This run uses the IHP SG13G2 PDK with a modified .lib file. The gates' delay, capacitance and power values were changed, so the results differ from those of the original IHP SG13G2. The other PDK files (.lef, .gds, wire RC) are unchanged.

==> config.mk <==
export PLATFORM = ihp-sg13g2
export DESIGN_NAME = arashi_stream_cache
export DESIGN_NICKNAME = d
export VERILOG_FILES = /design/src/rtl/arashi_stream_cache.sv
export SDC_FILE = /design/constraint.sdc
export NUM_CORES = 1
export LEC_CHECK = 0
export ABC_AREA = 1
export BUFFER_PORTS_ARGS = -buffer_cell sg13g2_buf_2
export CAP_MARGIN = 20
export CELL_PAD_IN_SITES_DETAIL_PLACEMENT = 1
export CELL_PAD_IN_SITES_GLOBAL_PLACEMENT = 2
export CORE_MARGIN = 22
export CORE_UTILIZATION = 37
export CTS_CLUSTER_SIZE = 8
export DETAILED_ROUTE_END_ITERATION = 7
export LIB_FILES = /design/modified/sg13g2_stdcell_typ_1p20V_25C.lib
export MAX_ROUTING_LAYER = Metal4
export PLACE_DENSITY_LB_ADDON = 0.1
export RECOVER_POWER = 25
export SYNTH_ARGS = -nofsm -noshare
export SYNTH_HDL_FRONTEND = slang
export SYNTH_SLANG_ARGS = --single-unit
export TNS_END_PERCENT = 10
==> constraint.sdc <==
create_clock -name clk -period 2.6 [get_ports clk]
set_input_delay 0 -clock clk [delete_from_list [all_inputs] [get_ports clk]]
set_output_delay 0 -clock clk [all_outputs]
set_load 0.01 [all_outputs]
==> src/rtl/arashi_stream_cache.sv <==
// Multi-thread write staging cache: per-thread FIFOs drained one entry/cycle by an arbiter.
// Write-to-out_valid latency is two edges; the output stage holds while out_valid && !out_ready.
module arashi_stream_cache #(
  parameter int DATA_WIDTH       = 32,
  parameter int THREAD_NUM_WIDTH = 2,
  parameter int DEPTH_WIDTH      = 2,
  parameter int ID_WIDTH         = 1,
  parameter int ARB_MODE         = 0
) (
  input  logic                                           clk,
  input  logic                                           rstn,
  input  logic                                           flush,
  input  logic [(1<<THREAD_NUM_WIDTH)-1:0]               w_valid,
  input  logic [ID_WIDTH*(1<<THREAD_NUM_WIDTH)-1:0]      w_id,
  input  logic [DATA_WIDTH*(1<<THREAD_NUM_WIDTH)-1:0]    data_in,
  output logic [(1<<THREAD_NUM_WIDTH)-1:0]               w_ready,
  input  logic                                           out_ready,
  output logic                                           out_valid,
  output logic [DATA_WIDTH-1:0]                          data_out,
  output logic [ID_WIDTH-1:0]                            id_out,
  output logic [THREAD_NUM_WIDTH-1:0]                    thread_out,
  output logic [(1<<THREAD_NUM_WIDTH)-1:0]               empty
);
  localparam int TN    = 1 << THREAD_NUM_WIDTH;
  localparam int DEPTH = 1 << DEPTH_WIDTH;
  localparam int TW    = THREAD_NUM_WIDTH;
  localparam int CW    = DEPTH_WIDTH + 1;
  localparam int EW    = DATA_WIDTH + ID_WIDTH;

  logic [EW-1:0]          r_mem  [TN][DEPTH];
  logic [DEPTH_WIDTH-1:0] r_wptr [TN];
  logic [DEPTH_WIDTH-1:0] r_rptr [TN];
  logic [CW-1:0]          r_cnt  [TN];
  // Holds the thread where the next round-robin search begins (last grant + 1).
  logic [TW-1:0]          r_rr;

  logic [TN-1:0] w_push;
  logic [TN-1:0] w_pop;
  logic          w_load;
  logic          w_gnt_vld;
  logic          w_pop_any;
  logic [TW-1:0] w_gnt;
  logic [EW-1:0] w_head;

  always_comb begin
    for (int i = 0; i < TN; i++) begin
      empty[i]   = (r_cnt[i] == '0);
      w_ready[i] = (r_cnt[i] != CW'(DEPTH)) && !flush;
      w_push[i]  = w_valid[i] && w_ready[i];
    end
  end

  always_comb begin
    logic [TW-1:0] idx;
    idx       = '0;
    w_gnt_vld = 1'b0;
    w_gnt     = '0;
    // Scan from the far end so the candidate closest to the search start wins.
    for (int k = TN - 1; k >= 0; k--) begin
      idx = (ARB_MODE == 1) ? TW'(k) : r_rr + TW'(k);
      if (!empty[idx]) begin
        w_gnt_vld = 1'b1;
        w_gnt     = idx;
      end
    end
  end

  assign w_load    = !out_valid || out_ready;
  assign w_pop_any = w_load && w_gnt_vld && !flush;
  assign w_head    = r_mem[w_gnt][r_rptr[w_gnt]];

  always_comb begin
    for (int i = 0; i < TN; i++) begin
      w_pop[i] = w_pop_any && (w_gnt == TW'(i));
    end
  end

  always_ff @(posedge clk or negedge rstn) begin
    if (!rstn) begin
      for (int i = 0; i < TN; i++) begin
        r_wptr[i] <= '0;
        r_rptr[i] <= '0;
        r_cnt[i]  <= '0;
      end
    end else if (flush) begin
      for (int i = 0; i < TN; i++) begin
        r_wptr[i] <= '0;
        r_rptr[i] <= '0;
        r_cnt[i]  <= '0;
      end
    end else begin
      for (int i = 0; i < TN; i++) begin
        if (w_push[i]) r_wptr[i] <= r_wptr[i] + 1'b1;
        if (w_pop[i])  r_rptr[i] <= r_rptr[i] + 1'b1;
        r_cnt[i] <= r_cnt[i] + CW'(w_push[i]) - CW'(w_pop[i]);
      end
    end
  end

  always_ff @(posedge clk) begin
    for (int i = 0; i < TN; i++) begin
      if (w_push[i]) begin
        r_mem[i][r_wptr[i]] <= {w_id[ID_WIDTH*i +: ID_WIDTH], data_in[DATA_WIDTH*i +: DATA_WIDTH]};
      end
    end
  end

  always_ff @(posedge clk or negedge rstn) begin
    if (!rstn) begin
      out_valid  <= 1'b0;
      data_out   <= '0;
      id_out     <= '0;
      thread_out <= '0;
      r_rr       <= '0;
    end else if (flush) begin
      out_valid <= 1'b0;
      r_rr      <= '0;
    end else if (w_load) begin
      out_valid <= w_gnt_vld;
      if (w_gnt_vld) begin
        data_out   <= w_head[DATA_WIDTH-1:0];
        id_out     <= w_head[EW-1:DATA_WIDTH];
        thread_out <= w_gnt;
        if (ARB_MODE == 0) r_rr <= w_gnt + TW'(1);
      end
    end
  end

endmodule

==> ihp-sg13g2_excerpts/config.mk <==
# Some lines of ihp-sg13g2/config.mk
# The design's config.mk overrides what is set with ?=.
export DONT_USE_CELLS += \
sg13g2_lgcp_1 \
sg13g2_sighold \
sg13g2_slgcp_1 \
sg13g2_dfrbp_2
export CORE_MARGIN ?= 17.5
export PLACE_DENSITY ?= 0.65
export MIN_ROUTING_LAYER    ?= Metal2
export MAX_ROUTING_LAYER    ?= Metal5
==> ihp-sg13g2_excerpts/tech.lef <==
# Some lines of ihp-sg13g2/lef/sg13g2_tech.lef
LAYER Metal2
  TYPE ROUTING ;
  DIRECTION VERTICAL ;
  PITCH 0.48 ;
  WIDTH 0.20 ;
END Metal2
LAYER Metal3
  TYPE ROUTING ;
  DIRECTION HORIZONTAL ;
  PITCH 0.42 ;
  WIDTH 0.20 ;
END Metal3
LAYER Metal4
  TYPE ROUTING ;
  DIRECTION VERTICAL ;
  PITCH 0.48 ;
  WIDTH 0.20 ;
END Metal4
LAYER Metal5
  TYPE ROUTING ;
  DIRECTION HORIZONTAL ;
  PITCH 0.42 ;
  WIDTH 0.20 ;
END Metal5
# Some lines of ihp-sg13g2/lef/sg13g2_stdcell.lef
SITE CoreSite
  CLASS CORE ;
  SIZE 0.48 BY 3.78 ;
END CoreSite
==> ihp-sg13g2_excerpts/setRC.tcl <==
# Some lines of ihp-sg13g2/setRC.tcl
# Resistance in kohm and capacitance in pF, per um of wire. Final timing uses extracted values instead.
set_layer_rc -layer Metal2 -resistance 2.53519E-03 -capacitance 1.69121E-04
set_layer_rc -layer Metal3 -resistance 1.54329E-03 -capacitance 1.82832E-04
set_layer_rc -layer Metal4 -resistance 6.31424E-04 -capacitance 1.66454E-04
set_layer_rc -layer Metal5 -resistance 6.84051E-04 -capacitance 8.57431E-05
set_wire_rc -signal -resistance 2.07259E-03 -capacitance 1.73072E-04
set_wire_rc -clock -resistance 2.48603E-03 -capacitance 1.44812E-04
==> ihp-sg13g2_excerpts/modified/cells.lib <==
/* Modified .lib (not the original IHP SG13G2 values) */
/* An excerpt, not the whole library; the values are the modified ones that the flow read. Cells:
   for some kinds of gate, the type with the most instances after synthesis. Some cells of the worst
   setup path after layout are included. Some of that path's arcs have their delay table, with only
   the index points near the path's slews and loads. Where several tables fit an arc's edges, the
   slowest sets its delay; tables that set no delay on this path are left out. Further tables are
   examples, with their first few index points only. Everything else is left out. */
/* /design/modified/sg13g2_stdcell_typ_1p20V_25C.lib (modified) */
library (sg13g2_stdcell_typ_1p20V_25C) {
  delay_model : table_lookup;
  capacitive_load_unit (1,pf);
  leakage_power_unit : "1pW";
  time_unit : "1ns";
  voltage_unit : "1V";
  nom_voltage : 1.2;
  power_lut_template (POWER_7x7ds1) {
    variable_1 : input_transition_time;
    variable_2 : total_output_net_capacitance;
  }
  lu_table_template (TIMING_DELAY_7x7ds1) {
    variable_1 : input_net_transition;
    variable_2 : total_output_net_capacitance;
  }
  power_lut_template (passive_POWER_7x1ds1) {
    variable_1 : input_transition_time;
  }
  cell (sg13g2_a21oi_1) {
    area : 9.072;
    cell_leakage_power : 50.3699;
    pin (Y) {
      direction : "output";
      function : "!((A1*A2)+B1)";
      internal_power () {
        related_pin : "B1";
        rise_power (POWER_7x7ds1) {
          index_1 ("0.0186, 0.0966");
          index_2 ("0.001, 0.0234");
          values ( \
            "0.00167563, 0.00200996", \
            "0.00163122, 0.00182401" \
          );
        }
      }
    }
    pin (A1) {
      direction : "input";
      capacitance : 0.00304406;
    }
    pin (A2) {
      direction : "input";
      capacitance : 0.00307998;
    }
    pin (B1) {
      direction : "input";
      capacitance : 0.00290707;
    }
  }
  cell (sg13g2_a21oi_2) {
    area : 14.5152;
    pin (Y) {
      direction : "output";
      function : "!((A1*A2)+B1)";
      timing () {
        related_pin : "A1";
        timing_sense : negative_unate;
        timing_type : combinational;
        cell_rise (TIMING_DELAY_7x7ds1) {
          index_1 ("0.0186, 0.0966");
          index_2 ("0.001, 0.0468, 0.078");
          values ( \
            "0.0448237, 0.187446, 0.282452", \
            "0.0706628, 0.221438, 0.316927" \
          );
        }
      }
    }
    pin (A1) {
      direction : "input";
      capacitance : 0.00587117;
    }
    pin (A2) {
      direction : "input";
      capacitance : 0.00614108;
    }
    pin (B1) {
      direction : "input";
      capacitance : 0.00569651;
    }
  }
  cell (sg13g2_and2_1) {
    area : 9.072;
    cell_leakage_power : 64.6767;
    pin (X) {
      direction : "output";
      function : "(A*B)";
      timing () {
        related_pin : "A";
        timing_sense : positive_unate;
        timing_type : combinational;
        cell_rise (TIMING_DELAY_7x7ds1) {
          index_1 ("0.0186, 0.0966");
          index_2 ("0.001, 0.0234");
          values ( \
            "0.0656345, 0.133731", \
            "0.0975023, 0.166563" \
          );
        }
      }
    }
    pin (A) {
      direction : "input";
      capacitance : 0.0030765;
    }
    pin (B) {
      direction : "input";
      capacitance : 0.00306871;
    }
  }
  cell (sg13g2_buf_1) {
    area : 7.2576;
    pin (X) {
      direction : "output";
      function : "A";
      timing () {
        related_pin : "A";
        timing_sense : positive_unate;
        timing_type : combinational;
        cell_rise (TIMING_DELAY_7x7ds1) {
          index_1 ("0.0186, 0.0966, 0.174");
          index_2 ("0.001, 0.0234");
          values ( \
            "0.0839945, 0.194882", \
            "0.140227, 0.252195", \
            "0.175402, 0.288617" \
          );
        }
      }
    }
    pin (A) {
      direction : "input";
      capacitance : 0.0027387;
    }
  }
  cell (sg13g2_buf_2) {
    area : 9.072;
    cell_leakage_power : 152.498;
    pin (X) {
      direction : "output";
      function : "A";
    }
    pin (A) {
      direction : "input";
      capacitance : 0.0031693;
    }
  }
  cell (sg13g2_dfrbpq_1) {
    area : 48.9888;
    cell_leakage_power : 377.782;
    pin (Q) {
      direction : "output";
      function : "IQ";
    }
    pin (CLK) {
      direction : "input";
      capacitance : 0.00265889;
      internal_power () {
        rise_power (passive_POWER_7x1ds1) {
          index_1 ("0.0186, 0.0966");
          values ( \
            "0.00662808, 0.0063963" \
          );
        }
      }
    }
    pin (D) {
      direction : "input";
      capacitance : 0.00136284;
    }
    pin (RESET_B) {
      direction : "input";
      capacitance : 0.00488319;
    }
    ff (IQ,IQN) {
      clear : "RESET_B'";
      clocked_on : "CLK";
      next_state : "D";
    }
  }
  cell (sg13g2_dfrbpq_2) {
    area : 50.8032;
    pin (Q) {
      direction : "output";
      function : "IQ";
      timing () {
        related_pin : "CLK";
        timing_sense : non_unate;
        timing_type : rising_edge;
        cell_fall (TIMING_DELAY_7x7ds1) {
          index_1 ("0.0186, 0.0966, 0.174");
          index_2 ("0.001, 0.0468");
          values ( \
            "0.226843, 0.31167", \
            "0.277947, 0.362677", \
            "0.312376, 0.397098" \
          );
        }
      }
    }
    pin (CLK) {
      direction : "input";
      capacitance : 0.0026679;
    }
    pin (D) {
      direction : "input";
      capacitance : 0.00136635;
    }
    pin (RESET_B) {
      direction : "input";
      capacitance : 0.00492549;
    }
    ff (IQ,IQN) {
      clear : "RESET_B'";
      clocked_on : "CLK";
      next_state : "D";
    }
  }
  cell (sg13g2_inv_1) {
    area : 5.4432;
    cell_leakage_power : 31.5016;
    pin (Y) {
      direction : "output";
      function : "!(A)";
      timing () {
        related_pin : "A";
        timing_sense : negative_unate;
        timing_type : combinational;
        cell_rise (TIMING_DELAY_7x7ds1) {
          index_1 ("0.0186, 0.0966");
          index_2 ("0.001, 0.0234");
          values ( \
            "0.0337261, 0.139231", \
            "0.0653268, 0.208902" \
          );
        }
      }
    }
    pin (A) {
      direction : "input";
      capacitance : 0.00318287;
    }
  }
  cell (sg13g2_nand2_1) {
    area : 7.2576;
    cell_leakage_power : 58.4968;
    pin (Y) {
      direction : "output";
      function : "!(A*B)";
    }
    pin (A) {
      direction : "input";
      capacitance : 0.00282821;
    }
    pin (B) {
      direction : "input";
      capacitance : 0.00291856;
    }
  }
  cell (sg13g2_nand2_2) {
    area : 10.8864;
    pin (Y) {
      direction : "output";
      function : "!(A*B)";
      timing () {
        related_pin : "B";
        timing_sense : negative_unate;
        timing_type : combinational;
        cell_fall (TIMING_DELAY_7x7ds1) {
          index_1 ("0.0186, 0.0966");
          index_2 ("0.001, 0.0468, 0.078");
          values ( \
            "0.0519867, 0.206437, 0.309499", \
            "0.088901, 0.263737, 0.36791" \
          );
        }
      }
    }
    pin (A) {
      direction : "input";
      capacitance : 0.00547979;
    }
    pin (B) {
      direction : "input";
      capacitance : 0.00559887;
    }
  }
  cell (sg13g2_nor2_1) {
    area : 7.2576;
    cell_leakage_power : 55.5587;
    pin (Y) {
      direction : "output";
      function : "!(A+B)";
      internal_power () {
        related_pin : "B";
        rise_power (POWER_7x7ds1) {
          index_1 ("0.0186, 0.0966");
          index_2 ("0.001, 0.0234");
          values ( \
            "0.00201821, 0.00239569", \
            "0.00194284, 0.00216684" \
          );
        }
      }
    }
    pin (A) {
      direction : "input";
      capacitance : 0.0040441;
    }
    pin (B) {
      direction : "input";
      capacitance : 0.00388235;
    }
  }
  cell (sg13g2_nor2_2) {
    area : 10.8864;
    pin (Y) {
      direction : "output";
      function : "!(A+B)";
      timing () {
        related_pin : "A";
        timing_sense : negative_unate;
        timing_type : combinational;
        cell_rise (TIMING_DELAY_7x7ds1) {
          index_1 ("0.0186, 0.0966, 0.174");
          index_2 ("0.001, 0.0234, 0.039");
          values ( \
            "0.0520009, 0.140188, 0.200059", \
            "0.0828011, 0.180705, 0.241627", \
            "0.0984593, 0.212164, 0.276639" \
          );
        }
      }
    }
    pin (A) {
      direction : "input";
      capacitance : 0.00771842;
    }
    pin (B) {
      direction : "input";
      capacitance : 0.00745375;
    }
  }
  cell (sg13g2_o21ai_1) {
    area : 9.072;
    cell_leakage_power : 88.648;
    pin (Y) {
      direction : "output";
      function : "!((A1+A2)*B1)";
      timing () {
        related_pin : "B1";
        timing_sense : negative_unate;
        timing_type : combinational;
        when : "(!A1 * A2)";
        cell_fall (TIMING_DELAY_7x7ds1) {
          index_1 ("0.0186, 0.0966, 0.174");
          index_2 ("0.001, 0.0234");
          values ( \
            "0.0390816, 0.160539", \
            "0.0656879, 0.211078", \
            "0.0798163, 0.254282" \
          );
        }
      }
    }
    pin (A1) {
      direction : "input";
      capacitance : 0.00300068;
    }
    pin (A2) {
      direction : "input";
      capacitance : 0.00297313;
    }
    pin (B1) {
      direction : "input";
      capacitance : 0.00285657;
    }
  }
  cell (sg13g2_tiehi) {
    area : 7.2576;
    cell_leakage_power : 24.3878;
    pin (L_HI) {
      direction : "output";
      function : "1";
    }
  }
  cell (sg13g2_xnor2_1) {
    area : 14.5152;
    cell_leakage_power : 97.3835;
    pin (Y) {
      direction : "output";
      function : "!(A^B)";
      timing () {
        related_pin : "A";
        timing_sense : non_unate;
        timing_type : combinational;
        cell_rise (TIMING_DELAY_7x7ds1) {
          index_1 ("0.0186, 0.0966");
          index_2 ("0.001, 0.0234");
          values ( \
            "0.0995449, 0.341139", \
            "0.149946, 0.400007" \
          );
        }
      }
    }
    pin (A) {
      direction : "input";
      capacitance : 0.00556557;
    }
    pin (B) {
      direction : "input";
      capacitance : 0.00503743;
    }
  }
}
Results with the modified .lib:
== Word level (Yosys, flattened, before mapping) ==
Memories as Yosys holds them, arrays and structs flattened.
Index checks and enable logic that the tools add are counted.

* Add/subtract/negate cells: 20
* Multiply operators: 0
* Divide/modulo/power cells: 0
* Magnitude comparators: 14
* Equal/unequal tests: 7
* Shift operators: 0
* Mux-type cells: 54
* Bitwise logic cells: 7
* Reductions and logical operators: 38

{| class="wikitable"
|+ Operators with widths
! operator !! number
|-
| $mux W132 || 4
|-
| $demux W33 S2 || 4
|-
| $mux W33 || 6
|-
| $bmux W33 S2 || 1
|-
| $mux W2 || 17
|-
| $add A2 B1 Y2 const B || 10
|-
| $reduce_bool A2 Y1 || 10
|-
| $ge A3 B3 Y1 const B || 6
|-
| $logic_and A1 B1 Y1 || 18
|-
| $not A2 Y3 || 6
|-
| $mux W8 || 2
|-
| $mux W1 || 14
|-
| $add A3 B1 Y3 || 4
|-
| $logic_not A3 Y1 || 4
|-
| $lt A2 B3 Y1 const B || 4
|-
| $lt A3 B1 Y1 const B || 4
|-
| $mux W12 || 1
|-
| $ne A3 B3 Y1 const B || 4
|-
| $sub A3 B1 Y3 || 4
|-
| $bmux W1 S2 || 4
|-
| $add A2 B2 Y2 const B || 2
|-
| $bmux W2 S2 || 1
|-
| $eq A2 B2 Y1 const B || 2
|-
| $reduce_and A3 Y1 || 1
|-
| 6 further kinds || 7
|}

* Register bits after elaboration: 66
* Bits in latches: 0
* Bits in writable memories: 528
* Memory bits (read-only): 0
* Bits of input ports: 140
* Output and inout bits: 44
* Word-level logic and storage cells: 158
* Memories kept: 1

{| class="wikitable"
|+ Memories
! name !! depth !! bits a word !! rd ports !! clocked after memory_dff !! wr ports !! RTL line !! text
|-
| r_mem || 4 || 132 || 1 || 0 || 4 || 30 || <nowiki>logic [EW-1:0] r_mem [TN][DEPTH];</nowiki>
|}

== Longest topological paths before layout ==
* Word-level depth: 15
* Mapped depth: 18
* Mapped depth without buffers: 16

== Worst setup path after synthesis ==
No wires, ideal clock.

* Kind: register to register
* Start: reg r_rr[0]
* End: reg data_out[0]
* Library setup time: 0.171 ns
* Data arrival time: 2.344 ns
* Data required time: 2.429 ns
* Setup slack: 0.084 ns
* Cell stages (with the launch flop): 18
* Buffers on the path: 6
* Clock period less this slack: 2.516 ns
* Path through: dfrbpq_1 -> buf_8 -> buf_8 -> a21oi_1 -> a21oi_2 -> inv_1 -> a21o_1 -> o21ai_1 -> buf_4 -> a21oi_2 -> buf_8 -> a22oi_1 -> nand2_2 -> buf_16 -> buf_8 -> nand2_1 -> nand2_1 -> a21oi_1

* Longest elaborated chain between the ends: 15
* Elaborated cells between the ends (all ways): 29
* Classes of those cells: add/sub (3); mux (22); bitwise (2); reduce/logical (1); memory (1)

{| class="wikitable"
|+ Ends and longest elaborated chain
! element !! RTL line !! text
|-
| from (decl) || 35 || <nowiki>logic [TW-1:0] r_rr;</nowiki>
|-
| from (signal assigned) || 124 || <nowiki>if (ARB_MODE == 0) r_rr <= w_gnt + TW'(1);</nowiki>
|-
| $add A2 B2 Y2 || 60 || <nowiki>idx = (ARB_MODE == 1) ? TW'(k) : r_rr + TW'(k);</nowiki>
|-
| $bmux W1 S2 || 61 || <nowiki>if (!empty[idx]) begin</nowiki>
|-
| $mux W1 (implied by the code) || 61 ||
|-
| $mux W2 (4 in a row) || 61 ||
|-
| $not A2 Y3 (implied by the code) || 70 || <nowiki>assign w_head = r_mem[w_gnt][r_rptr[w_gnt]];</nowiki>
|-
| $bmux W2 S2 || 70 ||
|-
| $mux W2 (implied by the code) (2 in a row) || 70 ||
|-
| $not A2 Y3 (implied by the code) || 70 ||
|-
| $bmux W33 S2 || 70 ||
|-
| $mux W33 (implied by the code) (2 in a row) || 70 ||
|-
| to (signal assigned) || 121 || <nowiki>data_out <= w_head[DATA_WIDTH-1:0];</nowiki>
|-
| to (decl) || 19 || <nowiki>output logic [DATA_WIDTH-1:0] data_out,</nowiki>
|}

Parallel ways exist; a longest one is shown, timed or not. The select of a mux whose other input is x is not followed.
A chain may end at the register's enable or synchronous reset.

== Worst setup path after layout ==
* Start: reg r_cnt[0] (netlist name)
* End: reg data_out[19]

* Longest elaborated chain between the ends: 15
* Elaborated cells between the ends (all ways): 27
* Classes of those cells: mux (22); bitwise (2); reduce/logical (2); memory (1)

{| class="wikitable"
|+ Ends and longest elaborated chain
! element !! RTL line !! text
|-
| from (decl) || 33 || <nowiki>logic [CW-1:0] r_cnt [TN];</nowiki>
|-
| from (signal, indexed assignment) || 95 || <nowiki>r_cnt[i] <= r_cnt[i] + CW'(w_push[i]) - CW'(w_pop[i]);</nowiki>
|-
| $logic_not A3 Y1 * || 47 || <nowiki>empty[i] = (r_cnt[i] == '0);</nowiki>
|-
| $bmux W1 S2 || 61 ||
|-
| $mux W1 (implied by the code) || 61 ||
|-
| $mux W2 (4 in a row) || 61 ||
|-
| $not A2 Y3 (implied by the code) || 70 ||
|-
| $bmux W2 S2 || 70 ||
|-
| $mux W2 (implied by the code) (2 in a row) || 70 ||
|-
| $not A2 Y3 (implied by the code) || 70 ||
|-
| $bmux W33 S2 || 70 ||
|-
| $mux W33 (implied by the code) (2 in a row) || 70 ||
|}

Mark *: on every way between the ends. The rest lies on a longest branch, timed or not. The select of a mux whose other input is x is not followed.

== Use of the excerpt's cells after synthesis ==
{| class="wikitable"
|+ Instances and area
! library cell !! number !! area of all instances (µm²)
|-
| a21oi_1 || 667 || 6051.0
|-
| dfrbpq_1 || 594 || 29099.3
|-
| nor2_1 || 559 || 4057.0
|-
| inv_1 || 176 || 958.0
|-
| nand2_1 || 142 || 1030.6
|-
| and2_1 || 121 || 1097.7
|-
| buf_2 || 98 || 889.1
|-
| o21ai_1 || 76 || 689.5
|-
| buf_1 || 63 || 457.2
|-
| nand2_2 || 12 || 130.6
|-
| a21oi_2 || 11 || 159.7
|-
| nor2_2 || 8 || 87.1
|-
| xnor2_1 || 3 || 43.5
|-
| tiehi || 1 || 7.3
|-
| types not in the excerpt (17) || 375 || 4578.6
|-
| all cells || 2906 || 49336.2
|}

== Cell delays on the worst setup path of the routed design ==
With extracted wires. A load is pins plus wire; the timer also models wire resistance, so a delay can differ from the table's value at that load.

* Kind: register to register
* Launch clock arrival: 0.6831 ns

{| class="wikitable"
|+ Arc by arc
! library cell !! arc !! transitions !! input wire delay (ns) !! input transition (ns) !! fanout !! load (pF) !! cell delay (ns)
|-
| dfrbpq_2 || CLK->Q || rise->fall || 0.0000 || 0.0447 || 2 || 0.0124 || 0.2651
|-
| nor2_2 || A->Y || fall->rise || 0.0001 || 0.0440 || 4 || 0.0304 || 0.1799
|-
| nand3_1 || A->Y || rise->fall || 0.0007 || 0.1844 || 2 || 0.0129 || 0.2747
|-
| a21oi_2 || A2->Y || fall->rise || 0.0001 || 0.2297 || 2 || 0.0229 || 0.1882
|-
| a21oi_2 || B1->Y || rise->fall || 0.0006 || 0.1408 || 2 || 0.0123 || 0.0719
|-
| a21oi_2 || A1->Y || fall->rise || 0.0002 || 0.0799 || 3 || 0.0199 || 0.1266
|-
| buf_1 || A->X || rise->rise || 0.0001 || 0.1161 || 1 || 0.0090 || 0.1889
|-
| a21oi_2 || A1->Y || rise->fall || 0.0001 || 0.0805 || 4 || 0.0304 || 0.1339
|-
| nand3_1 || A->Y || fall->rise || 0.0004 || 0.1249 || 1 || 0.0068 || 0.1196
|-
| and2_1 || A->X || rise->rise || 0.0001 || 0.0918 || 2 || 0.0151 || 0.1390
|-
| nand2_2 || B->Y || rise->fall || 0.0002 || 0.0724 || 2 || 0.0237 || 0.1607
|-
| buf_8 || A->X || fall->fall || 0.0002 || 0.1499 || 4 || 0.0875 || 0.2490
|-
| buf_16 || A->X || fall->fall || 0.0052 || 0.0871 || 8 || 0.0894 || 0.1869
|-
| buf_16 || A->X || fall->fall || 0.0056 || 0.0574 || 8 || 0.0411 || 0.1498
|-
| a21oi_1 || A2->Y || fall->rise || 0.0011 || 0.0415 || 1 || 0.0066 || 0.1013
|-
| o21ai_1 || B1->Y || rise->fall || 0.0001 || 0.0859 || 1 || 0.0068 || 0.0988
|-
| a21oi_1 || A2->Y || fall->rise || 0.0001 || 0.0769 || 1 || 0.0022 || 0.0876
|}

* Data arrival time: 3.4199 ns
* Data required time: 3.1130 ns
* Setup slack: -0.3069 ns

Results with the modified .lib:
==> impl_summary.log <==
[metrics] run status: finished with violations
[metrics] violated checks: fanout limit, setup timing
[metrics] Synth Register Bits: approximately 590
[metrics] delay-heaviest family, CP: simple AND/OR/NAND/NOR gates
[metrics] clk_skew: roughly 12 ps
[metrics] I/O pin cnt: between 150 and 200
[metrics] Power Dens Cells: around 550 mW/mm2
[metrics] syn avg cell area: 17.0 um2
[metrics] die span in y: slightly above 400 um
[metrics] Vias: 23700
[metrics] drt via density: 5.74
[metrics] fraction of synthesized cell area in xor and xnor cells: 0.00177
[metrics] sw frac: 0.410
[metrics] part of the Yosys area used for sequential elements: 0.590
[metrics] number of cells traversed by the worst register-to-register path: 16
[metrics] Critical Path Slowest Stage Cell: sg13g2_dfrbpq_2
[metrics] capture instance of the worst register-to-register path: data_out[19]$_DFFE_PN0P_
[metrics] Clock H-tree levels: 4
[metrics] final core utilization: 0.512
[metrics] num rows: 96
[metrics] CTS max path bufs: 3
[metrics] Clk Latency, worst-skew pair: a little under 700 ps
[metrics] Final GP Congestion: a little over 0.6
[metrics] n_diodes: 0
[metrics] clock sink count: slightly below 600
[metrics] worst setup path startpoint: r_cnt[0]$_DFF_PN0_
[metrics] Core Box Area: between 0.1 and 0.15 mm2
[metrics] fill cell total of the finished layout: around 8600
[metrics] cells traversed along the worst timing path: nor2_2 > nand3_1 > a21oi_2 > a21oi_2 > a21oi_2 > buf_1 > a21oi_2 > nand3_1 > and2_1 > nand2_2 > buf_8 > buf_16 > buf_16 > a21oi_1 > o21ai_1 > a21oi_1
[metrics] Gate Count Post-Synth: a little under 3000
[metrics] hpwl dp: between 100000 and 150000 um
[metrics] TritonCTS clock tree: done
[metrics] Worst setup endpoint: data_out[19]$_DFFE_PN0P_
[metrics] leak pwr: between 2000 and 2500 nW
[metrics] NetSw: 15.2 mW
[metrics] total iterations of the first detailed-routing run: 5
[metrics] combinational group share of total power: 0.479
[metrics] PnR worst setup slack: -307 ps
[metrics] share of layout cells above drive strength 1: 0.175
[metrics] Final Hold Fails: 0
[metrics] layout net count: about 4300
[metrics] R2R Setup Slk: -310 ps
[metrics] final worst-path cycle share: 1.12
[metrics] dominant combinational cell family by area after synthesis: compound AO/OA/AOI/OAI gates
[metrics] share of cell area taken by muxes after synthesis: 0
[metrics] worst endpoint required time: roughly 3100 ps
[metrics] remaining max-slew budget at the tightest pin: 0.753
[metrics] dominant synthesized flop cell: sg13g2_dfrbpq_1
[metrics] kind of end point of the critical path: register
[metrics] # port buffers: between 150 and 200
[metrics] slew at the pin with the worst max-slew slack: 620 ps
[metrics] top routing layer in use: Metal4
[metrics] die outline area: about 0.17 mm2
[metrics] share of power burned in registers: 0.341
[metrics] summed instance area of the synthesized netlist: between 0.04 and 0.05 mm2
[metrics] Slew Viols, Final: 0
[metrics] compound-gate portion of the synthesized area: 0.199
[metrics] wire length the detailed router placed on Metal2: approximately 72000 um
[metrics] Worst setup SP type: register
[metrics] Metal4 routed WL: between 2000 and 3000 um
[metrics] wire length of the first global-routing pass: 202000 um
[metrics] largest net degree at the start of global routing: 17
[metrics] Int Power: about 22 mW
[metrics] # Max-Cap Violations: 0
[metrics] yosys synthesis warning count: 1
[metrics] post-detailed-route DRC marker count: 0
[metrics] starting density of the core: 0.373
[metrics] f_max: ~0.34 GHz
[metrics] number of design-rule violations left by the first detailed-router iteration: 1046
[metrics] Clock Pin Slew Worst Setup and Hold Paths: 40 ps
[metrics] worst path buffer plus inverter count: 4
[metrics] Most common cell on crit path: sg13g2_a21oi_2
[metrics] Hold Slack: around 310 ps
[metrics] classification of the worst setup path: register to register
[metrics] number of logic stages on the critical path including buffering: 16
[metrics] total global-route track usage: 0.146
[metrics] number of max-fanout violations in the final report: 1
[metrics] initial antenna violation count: 0
[metrics] Post-Route WL: approximately 140000 um
[metrics] share of total power in the clock network: 0.180
[metrics] unique cell type count in the Yosys netlist: 31
[metrics] crit path max fanout: 8
[metrics] antenna violation net count after detailed routing: 0
[metrics] data arrival time of the critical path: around 3400 ps
[metrics] Detail Route Metal3 WL: approximately 60000 um
[metrics] Die Wd: ~400 um
[metrics] class of the most critical hold timing path: primary input to register
[metrics] delay contributed by the slowest stage of the critical path: roughly 270 ps
[metrics] synthesis-to-finish area growth: 37.3%
[metrics] clock root cell: sg13g2_buf_16
[metrics] cts bufs inserted: approximately 90
[metrics] wire length per cell: around 33 um
[metrics] final global-route overflow total: 0
[metrics] crit path time final: just under 3000 ps
[metrics] count of endpoints failing setup in the final report: between 100 and 150
[metrics] unrepaired setup endpoints after global routing: true
[metrics] RR Startpoint: r_cnt[0]$_DFF_PN0_
[metrics] synthesized-area fraction occupied by and/or/nand/nor cells: 0.137
[metrics] via count of the first global-routing pass: about 26000
[metrics] post-placement worst setup slack: -1110 ps
[metrics] number of tap instances: 0
[metrics] Peak VDD IR: about 32000 uV
## metal layers
layer | vias to the layer above | GRT usage
Metal1 | 12300 | -
Metal2 | 11100 | 0.255
Metal3 | 335 | 0.175
Metal4 | 0 | 0.00210
Metal5 | - | -
## repair_timing
action / in CTS / in global routing
resized for setup: 171 / 96
hold buffers: 139 / 0
hold endpoints to repair: 548 / 0
endpoints found under the setup margin: 527 / 429
pin swaps: 61 / 20
setup buffers: 22 / 8
## cell usage after synthesis (5+ instances only)
cell             number  area share
sg13g2_nand2_1      142       0.021
sg13g2_buf_8         34       0.016
sg13g2_a22oi_1      266       0.058
sg13g2_inv_1        176       0.019
sg13g2_nor3_1        13      0.0024
sg13g2_inv_2          5     0.00074
sg13g2_buf_2         98       0.018
sg13g2_nand2_2       12      0.0026
sg13g2_nor2_1       559       0.082
sg13g2_dfrbpq_1     594        0.59
sg13g2_nor2_2         8      0.0018
sg13g2_buf_1         63      0.0093
sg13g2_and2_1       121       0.022
sg13g2_o21ai_1       76       0.014
sg13g2_buf_4         26      0.0076
sg13g2_a21oi_2       11      0.0032
sg13g2_nand2b_1       5     0.00092
sg13g2_a21oi_1      667        0.12
sg13g2_nand3_1       11      0.0020
## power by group through the flow
stage,logic [mW],registers (mW),clock network (mW)
6_report,17.7,12.6,6.66
5_1_grt,19.5,13.0,7.07
4_1_cts,17.2,12.7,6.74
3_5_place_dp,15.7,12.8,0
3_3_place_gp,15.2,12.7,0
2_1_floorplan,9.35,12.0,0
## cell type report
cell class | instances | area (um2) | area share
inverter | 182 | 1050 | 0.0155
tie | 528 | 3830 | 0.0566
multi-input combinational | 1907 | 17100 | 0.253
clock buffer | 98 | 4450 | 0.0656
sequential | 594 | 29100 | 0.430
timing repair buffer | 828 | 12200 | 0.180
## layout by cell type, fill, tap and decap left out
| master | instances |
|---|---|
| sg13g2_a21oi_1 | 609 |
| sg13g2_dfrbpq_1 | 590 |
| sg13g2_nor2_1 | 548 |
| sg13g2_tiehi | 528 |
| sg13g2_a22oi_1 | 266 |
| sg13g2_buf_2 | 235 |
| sg13g2_buf_1 | 206 |
| sg13g2_buf_8 | 169 |
| sg13g2_inv_1 | 168 |
| sg13g2_dlygate4sd3_1 | 140 |
| sg13g2_buf_16 | 136 |
| sg13g2_nand2_1 | 129 |
| sg13g2_and2_1 | 119 |
| sg13g2_o21ai_1 | 76 |
| sg13g2_a21oi_2 | 69 |
| sg13g2_buf_4 | 40 |
| sg13g2_nand2_2 | 25 |
| sg13g2_nor2_2 | 19 |
| sg13g2_nand3_1 | 11 |
| sg13g2_inv_2 | 9 |
| sg13g2_nor3_1 | 8 |
| sg13g2_nor3_2 | 5 |
| sg13g2_nand2b_1 | 4 |
| sg13g2_dfrbpq_2 | 4 |
| sg13g2_inv_4 | 3 |
| sg13g2_xor2_1 | 3 |
| sg13g2_xnor2_1 | 3 |
| sg13g2_inv_8 | 2 |
| sg13g2_nor2b_2 | 2 |
| sg13g2_nor2b_1 | 2 |
| sg13g2_and3_2 | 2 |
| sg13g2_and2_2 | 2 |
| sg13g2_a21o_1 | 1 |
| sg13g2_nand4_1 | 1 |
| sg13g2_and3_1 | 1 |
| sg13g2_nand3b_1 | 1 |
| sg13g2_nand2b_2 | 1 |
## worst min-delay path by stage
| stage | startpoint | end | slack (ps) | cells past startpoint |
|---|---|---|---|---|
| detailed placement | data_in[15] | r_mem[0][114]$_DFFE_PP_ | 350 | 3 |
| global placement | data_in[60] | r_mem[1][94]$_DFFE_PP_ | 350 | 3 |
| CTS | data_in[41] | r_mem[1][75]$_DFFE_PP_ | 210 | 4 |
| global route | data_in[41] | r_mem[1][42]$_DFFE_PP_ | 230 | 4 |
| floorplan | rstn | data_out[0]$_DFFE_PN0P_ | 130 | 0 |
| finish | data_in[41] | r_mem[1][75]$_DFFE_PP_ | 310 | 4 |
## worst register-to-register path: cells and delay by family, from the launching register on
family          cells  stage delay, ps
compound gates      7             810
buf+inv             4             790
flops               1             270
simple gates        5             880
## logic make-up (layout without fill, tap and decap cells)
logic type,count (synthesis),in the layout
and+or+nand+nor,880,880
xor gates and xnor gates,6,6
DFF,594,594
buffers and inverters,404,1108
other,1,528
AOI/OAI and AO/OA,1021,1021
## state kept, by name (all words and copies together) (netlist names)
name        flops
r_rr            2
out_valid       1
r_wptr          8
data_out       32
id_out          1
r_rptr          8
r_cnt          12
thread_out      2
r_mem         528
## stage by stage
stage	setup TNS [ps]	instances	area [um2]	total power, mW
after detailed placement	-105690	3871	59100	28.4
after CTS	-11810	4129	67200	36.6
final	-18640	4137	67800	37.0
after floorplan	0	3433	53200	21.4
after global routing	-78670	4137	67800	39.5
after global placement	-40260	3865	59000	27.9
No activity file was read; power rests on OpenSTA's default activity.
